<file path="src/rtl/adma_desc_responder.sv">
`timescale 1ns/1ps
`default_nettype none
// ============================================================================
// Module      : adma_desc_responder
// Description : ADMA descriptor-table responder with a fixed-latency
//               valid/ready fetch port and an error response for illegal
//               addresses. Optional macro ADMA_DESC_STATS_EN adds
//               fetch/error counters.
// Revision    : 1.0 - initial release
// ============================================================================
module adma_desc_responder #(
  parameter int          DEPTH     = 16,
  parameter logic [63:0] BASE_ADDR = 64'h0000_0000_0000_1000,
  parameter int          LATENCY   = 2
) (
  input  logic                     clk,
  input  logic                     rst_n,
  input  logic                     ld_valid,
  input  logic [$clog2(DEPTH)-1:0] ld_index,
  input  logic [95:0]              ld_data,
  input  logic                     req_valid,
  output logic                     req_ready,
  input  logic [63:0]              req_addr,
  output logic                     resp_valid,
  input  logic                     resp_ready,
  output logic [95:0]              resp_data,
  output logic                     resp_error
`ifdef ADMA_DESC_STATS_EN
  ,
  output logic [15:0]              fetch_count,
  output logic [15:0]              err_count
`endif
);

  localparam int          c_IW      = $clog2(DEPTH);
  localparam logic [60:0] c_DEPTH_W = 61'(DEPTH);
  localparam logic [3:0]  c_LAT_M1  = 4'(LATENCY - 1);

  typedef enum logic [1:0] {
    ST_IDLE = 2'd0,
    ST_WAIT = 2'd1,
    ST_RESP = 2'd2
  } state_t;

  state_t            r_state;
  state_t            w_state_nxt;
  logic [95:0]       r_table [DEPTH];
  logic [c_IW-1:0]   r_idx;
  logic              r_err;
  logic [3:0]        r_wait;
  logic [95:0]       r_resp_data;
  logic              r_resp_error;

  logic [63:0]       w_off;
  logic              w_illegal;
  logic              w_accept;
  logic              w_capture;
  logic              w_handshake;

  // Offset-relative misalignment is also checked so an unaligned base can
  // never map a request onto a partial entry.
  assign w_off       = req_addr - BASE_ADDR;
  assign w_illegal   = (req_addr < BASE_ADDR) || (req_addr[2:0] != 3'b000) ||
                       (w_off[2:0] != 3'b000) || (w_off[63:3] >= c_DEPTH_W);
  assign w_accept    = req_valid && (r_state == ST_IDLE);
  assign w_capture   = (r_state == ST_WAIT) && (r_wait == 4'd0);
  assign w_handshake = (r_state == ST_RESP) && resp_ready;

  assign req_ready   = (r_state == ST_IDLE);
  assign resp_valid  = (r_state == ST_RESP);
  assign resp_data   = r_resp_data;
  assign resp_error  = r_resp_error;

  always_comb begin
    w_state_nxt = r_state;
    case (r_state)
      ST_IDLE: if (w_accept)    w_state_nxt = ST_WAIT;
      ST_WAIT: if (w_capture)   w_state_nxt = ST_RESP;
      ST_RESP: if (w_handshake) w_state_nxt = ST_IDLE;
      default:                  w_state_nxt = ST_IDLE;
    endcase
  end

  always_ff @(posedge clk or negedge rst_n) begin
    if (!rst_n) begin
      r_state      <= ST_IDLE;
      r_idx        <= '0;
      r_err        <= 1'b0;
      r_wait       <= 4'd0;
      r_resp_data  <= '0;
      r_resp_error <= 1'b0;
    end else begin
      r_state <= w_state_nxt;
      if (w_accept) begin
        r_idx  <= w_off[c_IW+2:3];
        r_err  <= w_illegal;
        r_wait <= c_LAT_M1;
      end else if (r_state == ST_WAIT && r_wait != 4'd0) begin
        r_wait <= r_wait - 4'd1;
      end
      // Table read sees the pre-edge contents, so a same-cycle load returns old data.
      if (w_capture) begin
        r_resp_data  <= r_err ? '0 : r_table[r_idx];
        r_resp_error <= r_err;
      end
    end
  end

  // Table storage is deliberately outside the reset domain.
  always_ff @(posedge clk) begin
    if (ld_valid) r_table[ld_index] <= ld_data;
  end

`ifdef ADMA_DESC_STATS_EN
  logic [15:0] r_fetch_cnt;
  logic [15:0] r_err_cnt;

  always_ff @(posedge clk or negedge rst_n) begin
    if (!rst_n) begin
      r_fetch_cnt <= 16'd0;
      r_err_cnt   <= 16'd0;
    end else if (w_handshake) begin
      if (r_fetch_cnt != 16'hFFFF)                 r_fetch_cnt <= r_fetch_cnt + 16'd1;
      if (r_resp_error && r_err_cnt != 16'hFFFF)   r_err_cnt   <= r_err_cnt + 16'd1;
    end
  end

  assign fetch_count = r_fetch_cnt;
  assign err_count   = r_err_cnt;
`endif

endmodule
`default_nettype wire

</file>
<file path="config.mk">
export PLATFORM = asap7
export DESIGN_NAME = adma_desc_responder
export DESIGN_NICKNAME = d
export VERILOG_FILES = /design/src/rtl/adma_desc_responder.sv
export SDC_FILE = /design/constraint.sdc
export NUM_CORES = 1
export LEC_CHECK = 0
export BUFFER_PORTS_ARGS = -buffer_cell BUFx4_ASAP7_75t_R
export CORE_MARGIN = 3
export CORE_UTILIZATION = 56
export CORNER = BC
export DETAILED_ROUTE_END_ITERATION = 16
export PLACE_DENSITY = 0.81
export SYNTH_ARGS = -nofsm -noshare
export SYNTH_HDL_FRONTEND = slang
export SYNTH_SLANG_ARGS = --single-unit
</file>
<file path="constraint.sdc">
# times in ps, capacitances in fF
create_clock -name clk -period 226 [get_ports clk]
set_clock_uncertainty 10 [all_clocks]
set_input_delay 22.6 -clock clk [delete_from_list [all_inputs] [get_ports clk]]
set_output_delay 22.6 -clock clk [all_outputs]
set_load 10 [all_outputs]
</file>
==> flow_summary_export.csv, run 1 <==
group,metric,value,unit
status,status,"finished, violations left",
status,violations,"negative setup slack",
setup_path,critPathLaunchType,"flip-flop",
finish,syn_to_final_growth,16.5,%
route,drt.antenna.violating_nets,0,
min_path,hold_path_class,"in -> reg",
global_route,grt_usage,11.9,%
die,num_rows,162,
finish,multiInputGateArea,544,µm²
sta,slew_viol_final,0,
sta,hold_viol_final,0,
clocking,cts_tree,"done",
placement,dp.cells,9004,
clocking,cts.root.buffer_cell,"BUFx16f",
yosys,synthAdderAreaFrac,0,%
setup_path,cp-end-kind,"flip-flop",
sta,rsz0062_at_grt,"true",
yosys,synth-warning-count,1,
pwr,p_per_area,39800,mW/mm²
global_route,grt_overflow,0,
route,wl,26400,µm
yosys,ys_types,34,
yosys,yosysMostFrequentCell,"AO21x1",
finish,drive_gt1_share,30.9,%
pwr,clkPwrFrac,20.2,%
yosys,synthSimpleGateAreaFrac,21.0,%
yosys,synth_comb_area_leader,"compound AO/OA/AOI/OAI gates",
sta,slew_headroom,38.1,%
clocking,cts_buffers,83,
sta,setup-violations-final,97,
setup_path,worstPathRequired,277,ps
setup_path,startpoint,"r_idx[0]",
sta,max_freq,3.60,GHz
setup_path,critical_path.endpoint,"resp_data[61]",
global_route,grt_max_degree,58,
yosys,ys_seq_elements,1644,
yosys,seq_area_frac_synth,44.8,%
sta,setup_ws,-51.9,ps
placement,gp_congestion,0.587,
pwr,pwr-share-comb,46.7,%
die,fp.coreArea,0.00193,mm²
yosys,syn_inst,8432,
setup_path,r2r_cells,11,
setup_path,r2r_start,"r_idx[0]",
route,via_per_inst,7.96,
clocking,clk_pin_slew,19,ps
global_route,grt_pass1_wl,39000,µm
yosys,synth_flop_cell,"DFFHQNx1",
yosys,netlist_area,0.00109,mm²
global_route,grt_pass1_vias,70358,
die,die_width,50.2,µm
run,drv_cap,0,
setup_path,r2r_slack,-52,ps
route,vias,78366,
finish,regArea,489,µm²
yosys,ys_async_sr_fraction,6.57,%
sta,period_share,123,%
setup_path,path_max_fanout,16,
yosys,synthXorXnorAreaFrac,0.148,%
sta,tightest_slew,198,ps
pwr,leakage,813,nW
setup_path,arrival,329,ps
route,drc,0,
finish,nFillCells,8887,
yosys,ys_top_cells_by_area,"DFFHQNx1 41%, AO21x1 18%, NOR2x1 13%",
route,drt_first_iter_violations,1880,
die,chipHeight,50.2,µm
pwr,power_switching,16.5,mW
sta,min_period,278,ps
die,dieArea,0.00252,mm²
yosys,synth_top_area_share,41.0,%
route,drt_pass1_iterations,5,
pwr,finalPower,50.7,mW
placement,dp_hpwl,16700,µm
yosys,synth_compound_gate_area_share,28.0,%
finish,nNetsFinal,9535,
clocking,insertion_delay,84,ps
die,io_pins,268,
die,start_util,56.6,%
pwr,intPower,34.1,mW
yosys,avgSynthCellArea,0.129,µm²
pwr,power_frac_seq,33.2,%
placement,port_buffers,267,
setup_path,critPathKind,"reg -> reg",
clocking,clockBufferDepth,3,
yosys,synth_top_area_cell,"DFFHQNx1",
finish,fin_cells,9841,
route,avgRoutedWirePerCell,2.68,µm
pwr,peakVddDrop,15700,µV
setup_path,r2r_end,"resp_data[61]",
pwr,switching_share,32.6,%
clocking,cts_max_level,3,
finish,n_antenna_cell,0,
yosys,synth_common_cells,"2215 x AO21x1, 1638 x NOR2x1, 1536 x DFFHQNx1, 752 x BUFx2, 690 x AND2x2",
clocking,clkSinkCount,1644,
[cell usage in the layout, fill, tap and decap left out, drive strengths merged, types with 13 or more instances in the layout]
cell type and instances:
AND2 690, OAI22 96, AND3 106, OA211 192, INV 234, TIEHI 108, NOR2 1638, OAI21 386
DFFASRHQN 108, BUF 1639, OA21 299, OR4 29, DFFHQN 1536, NAND2 103, OR5 13, AO21 2215
[per-stage QoR]
step / setup slack [ps] / hold WS, ps / util, % / TNS (ps) / area [µm²]
2_1_floorplan: -20.3 / -4.30 / - / -20.3 / 1100
3_3_place_gp: -41.7 / 25.8 / 59.5 / -2188 / 1150
3_5_place_dp: -42.9 / 25.8 / 59.5 / -2372 / 1150
4_1_cts: -38.2 / 0.0408 / 64.9 / -3048 / 1250
5_1_grt: -57.0 / 7.91 / 65.9 / -4749 / 1270
6_report: -51.9 / 13.1 / 65.9 / -4078 / 1270
[power groups by stage]
| stage | clock network, mW | registers, mW | logic [mW] |
|---|---|---|---|
| floorplan | 0 | 16.9 | 17.8 |
| global placement | 0 | 17.1 | 20.7 |
| detailed placement | 0 | 17.1 | 20.9 |
| CTS | 10.2 | 16.8 | 22.2 |
| global route | 10.5 | 16.9 | 24.4 |
| finish | 10.2 | 16.8 | 23.6 |
[registers in the layout, indices dropped and copies added, names as in the netlist]
signal / flops
r_table: 1536
resp_data: 96
r_idx: 4
r_wait: 4
r_state: 2
r_err: 1
resp_error: 1
[metal layers]
metal  wire [µm]  global-route usage (%)  vias to the layer above
M3         13300                    25.5                     5260
M1             -                       -                    29850
M4          3410                    2.44                      385
M2          9190                    28.1                    42867
M5           476                    1.58                        4
M6             5                       0                        0
M7             0                       0                        -
[critical path, stage by stage, from the launching register on]
cell and delay (ps):
DFFASRHQNx1 46, BUFx10 22, BUFx3 18, BUFx6f 16, BUFx12f 20, AND2x2 19, AO21x1 15, OA21x2 18
OAI21x1 5, AND3x2 26, NOR2x1 11, OAI22x1 11
[logic make-up after synthesis]
| family | after synthesis |
|---|---|
| buffers and inverters | 982 |
| DFF | 1644 |
| AOI/OAI and AO/OA | 3191 |
| and+or+nand+nor | 2604 |
| xor gates and xnor gates | 10 |
| other | 1 |
[repair_timing]
action,in CTS,in global routing
resized for setup,138,221
cloned,27,33
hold buffers,574,0
setup endpoints to repair,99,97
pin swaps,53,173
setup buffers,10,46
hold endpoints to repair,1639,0
[worst min-delay path by stage]
stage | from | cells after the start | endpoint | slack [ps]
after floorplan | rst_n | 0 | r_err | -4
after global placement | rst_n | 1 | resp_data[64] | 26
after detailed placement | rst_n | 1 | resp_data[64] | 26
after CTS | req_addr[56] | 6 | r_err | 0.04
after global routing | ld_data[15] | 6 | r_table[1][15] | 8
final | ld_data[23] | 6 | r_table[4][23] | 13
[layout make-up]
| type | count | share of cell area [%] |
|---|---|---|
| Clock buffer | 127 | 3.59 |
| Clock inverter | 27 | 0.306 |
| Inverter | 211 | 0.745 |
| Multi-Input combinational cell | 5805 | 42.8 |
| Sequential cell | 1644 | 38.4 |
| Tap cell | 406 | 0.931 |
| Tie cell | 108 | 0.371 |
| Timing Repair Buffer | 1512 | 12.8 |
| Timing Repair inverter | 1 | 0.0149 |
Note: power is estimated with default switching activity, not from simulation.
==> inputs of run 2 (changes only) <==
--- a/config.mk
+++ b/config.mk
@@ -9,6 +9,6 @@
 export CORE_MARGIN = 3
-export CORE_UTILIZATION = 56
+export CORE_UTILIZATION = 30
 export CORNER = BC
 export DETAILED_ROUTE_END_ITERATION = 16
-export PLACE_DENSITY = 0.81
+export PLACE_DENSITY = 0.51
 export SYNTH_ARGS = -nofsm -noshare
==> constraint.sdc (replaced) <==
# times in ps, capacitances in fF
create_clock -name clk -period 226 [get_ports clk]
set_clock_uncertainty 10 [all_clocks]
set_input_delay 45.2 -clock clk [delete_from_list [all_inputs] [get_ports clk]]
set_output_delay 45.2 -clock clk [all_outputs]
set_load 10 [all_outputs]
==> flow_summary_export.csv, run 2 (same netlist as run 1, synthesis figures left out) <==
group,metric,value,unit
finish,regMostFlops,"r_table",
global_route,use_m4,1.56,%
sta,min_period,290,ps
global_route,m2_usage,19.3,%
placement,dp_hpwl,19800,µm
sta,setup-violations-final,99,
pwr,power_frac_seq,32.9,%
pwr,power_switching,16.8,mW
pwr,clkPwrFrac,20.8,%
global_route,grt_usage,7.77,%
sta,slew_headroom,59.8,%
setup_path,path_cells,"BUFx6f -> BUFx3 -> BUFx12f -> BUFx12f -> AND2x2 -> AO21x1 -> OA21x2 -> OAI21x1 -> OA211x2 -> NOR2x1 -> OAI22x1",
pwr,finalPower,51.0,mW
finish,layout_commonest_cell,"AO21x1",
clocking,clk_pin_slew,21,ps
status,status,"finished, violations left",
die,chipHeight,66.3,µm
min_path,holdPathStages,5,
die,fp.coreArea,0.00361,mm²
route,vias,77347,
setup_path,cp_common_cell,"BUFx12f",
die,die_width,66.3,µm
sta,tightest_slew,129,ps
route,drt_first_iter_violations,1527,
clocking,insertion_delay,91,ps
setup_path,r2r_cells,11,
route,drt_pass1_iterations,4,
sta,slew_viol_final,0,
die,dieArea,0.00440,mm²
clocking,clockBufferDepth,3,
setup_path,path_max_fanout,20,
pwr,intPower,34.2,mW
placement,gp_congestion,0.560,
global_route,gr-usage-m3,15.8,%
setup_path,cp_slowest_stage_delay,50,ps
route,drc,0,
route,via_per_inst,7.51,
status,violations,"negative setup slack",
finish,largest_reg_flops,1536,
sta,max_freq,3.44,GHz
route,wl,29800,µm
sta,tns,-4961,ps
die,io_pins,268,
sta,hold_viol_final,0,
setup_path,cp-end-kind,"flip-flop",
setup_path,cp_top_family,"buffers and inverters",
setup_path,critPathKind,"reg -> reg",
pwr,p_per_area,39200,mW/mm²
finish,nFillCells,16589,
setup_path,critPathLaunchType,"flip-flop",
global_route,grt_max_degree,47,
route,drt.antenna.violating_nets,0,
setup_path,crit_buf_inv,4,
finish,drive_gt1_share,32.3,%
finish,syn_to_final_growth,19.2,%
finish,n_antenna_cell,0,
finish,nNetsFinal,9723,
clocking,cts.root.buffer_cell,"BUFx16f",
pwr,peakVddDrop,12100,µV
setup_path,worstPathRequired,282,ps
setup_path,cp.depth,11,
finish,multiInputGateArea,541,µm²
clocking,clkSinkCount,1644,
die,num_rows,222,
clocking,cts_buffers,89,
clocking,cts_max_level,3,
setup_path,crit_slowest_cell,"DFFASRHQNx1",
global_route,grt_overflow,0,
pwr,pwr-share-comb,46.3,%
die,start_util,30.2,%
finish,regArea,489,µm²
sta,setup_ws,-64.4,ps
global_route,grt.busiest_layer,"M2",
setup_path,arrival,346,ps
sta,period_share,128,%
pwr,switching_share,32.9,%
min_path,hold_path_class,"in -> reg",
run,drv_cap,0,
pwr,leakage,846,nW
placement,port_buffers,267,
finish,final_cell_mix,"2215 x AO21x1, 1610 x NOR2x1, 1536 x DFFHQNx1, 665 x AND2x2, 535 x BUFx2",
global_route,grt_pass1_vias,69230,
sta,rsz0062_at_grt,"true",
global_route,grt_pass1_wl,43000,µm
clocking,cts_tree,"done",
route,avgRoutedWirePerCell,2.89,µm
## run 2: cell count changes in the layout (fill, tap and decap cells not counted), moves of 7 or more
cell	previous run	this run
NOR2x2	18	28
BUFx3	298	427
BUFx16f	14	1
BUFx6f	226	455
AND2x2	605	665
NOR2x1	1620	1610
BUFx12f	90	76
AND2x4	76	16
BUFx2	579	535
BUFx4	281	179
INVx3	12	19
## run 2: layer usage
layer / routed length (µm) / up-vias
M7: 0 / -
M6: 0 / 0
M5: 450 / 0
M4: 2010 / 298
M3: 14200 / 3037
M2: 13100 / 43783
M1: - / 30229
## run 2: worst reg2reg max path, stage delays in order, from the launching register on
cell         delay [ps]
DFFASRHQNx1          50
BUFx6f               20
BUFx3                21
BUFx12f              15
BUFx12f              48
AND2x2               17
AO21x1               15
OA21x2               18
OAI21x1               6
OA211x2              22
NOR2x1               13
OAI22x1              13
## run 2: path summary, 6_finish.rpt
path                                    to  slack [ps]          start
max                          resp_data[52]         -64       r_idx[0]
min reg2reg                  resp_data[16]          29  resp_data[16]
max reg2reg                  resp_data[52]         -64       r_idx[0]
max in group asynchronous    resp_data[53]          98          rst_n
min in group asynchronous    resp_data[69]          31          rst_n
min                        r_table[14][44]          22    ld_data[44]
## run 2: cell type report
| cell class | count | share of cell area (%) |
|---|---|---|
| repair buffers | 1693 | 14.2 |
| flip-flops and latches | 1644 | 37.6 |
| multi-input cells | 5805 | 41.6 |
| clock buffers | 127 | 3.63 |
| well taps | 668 | 1.50 |
| inverters | 211 | 0.733 |
| clock inverters | 37 | 0.379 |
| tie cells | 108 | 0.363 |
| repair inverters | 2 | 0.0235 |
## run 2: power by group through the flow
stage                     combinational [mW]  clock (mW)  sequential [mW]
after floorplan                         17.8           0             16.9
after detailed placement                21.4           0             17.1
after CTS                               23.2        10.7             16.8
after global routing                    24.7        11.0             16.9
final                                   23.6        10.6             16.8
after global placement                  21.4           0             17.1
## run 2: metrics by stage
stage	cells	worst slack (ps)	utilization, %	area, µm²	hold WS [ps]
2_1_floorplan	8539	-42.9	-	1100	18.3
3_3_place_gp	9411	-64.6	32.4	1170	28.7
3_5_place_dp	9411	-63.8	32.4	1170	28.6
4_1_cts	10168	-59.2	35.5	1280	0.0503
5_1_grt	10295	-65.2	36.0	1300	14.2
6_report	10295	-64.4	36.0	1300	21.9
## run 2: repair_timing
action,4_1_cts,5_1_grt
pin swaps,63,122
gates cloned,34,11
hold endpoints to repair,1641,0
setup endpoints to repair,196,197
hold buffers,525,0
setup buffers,35,121
resized for setup,248,242
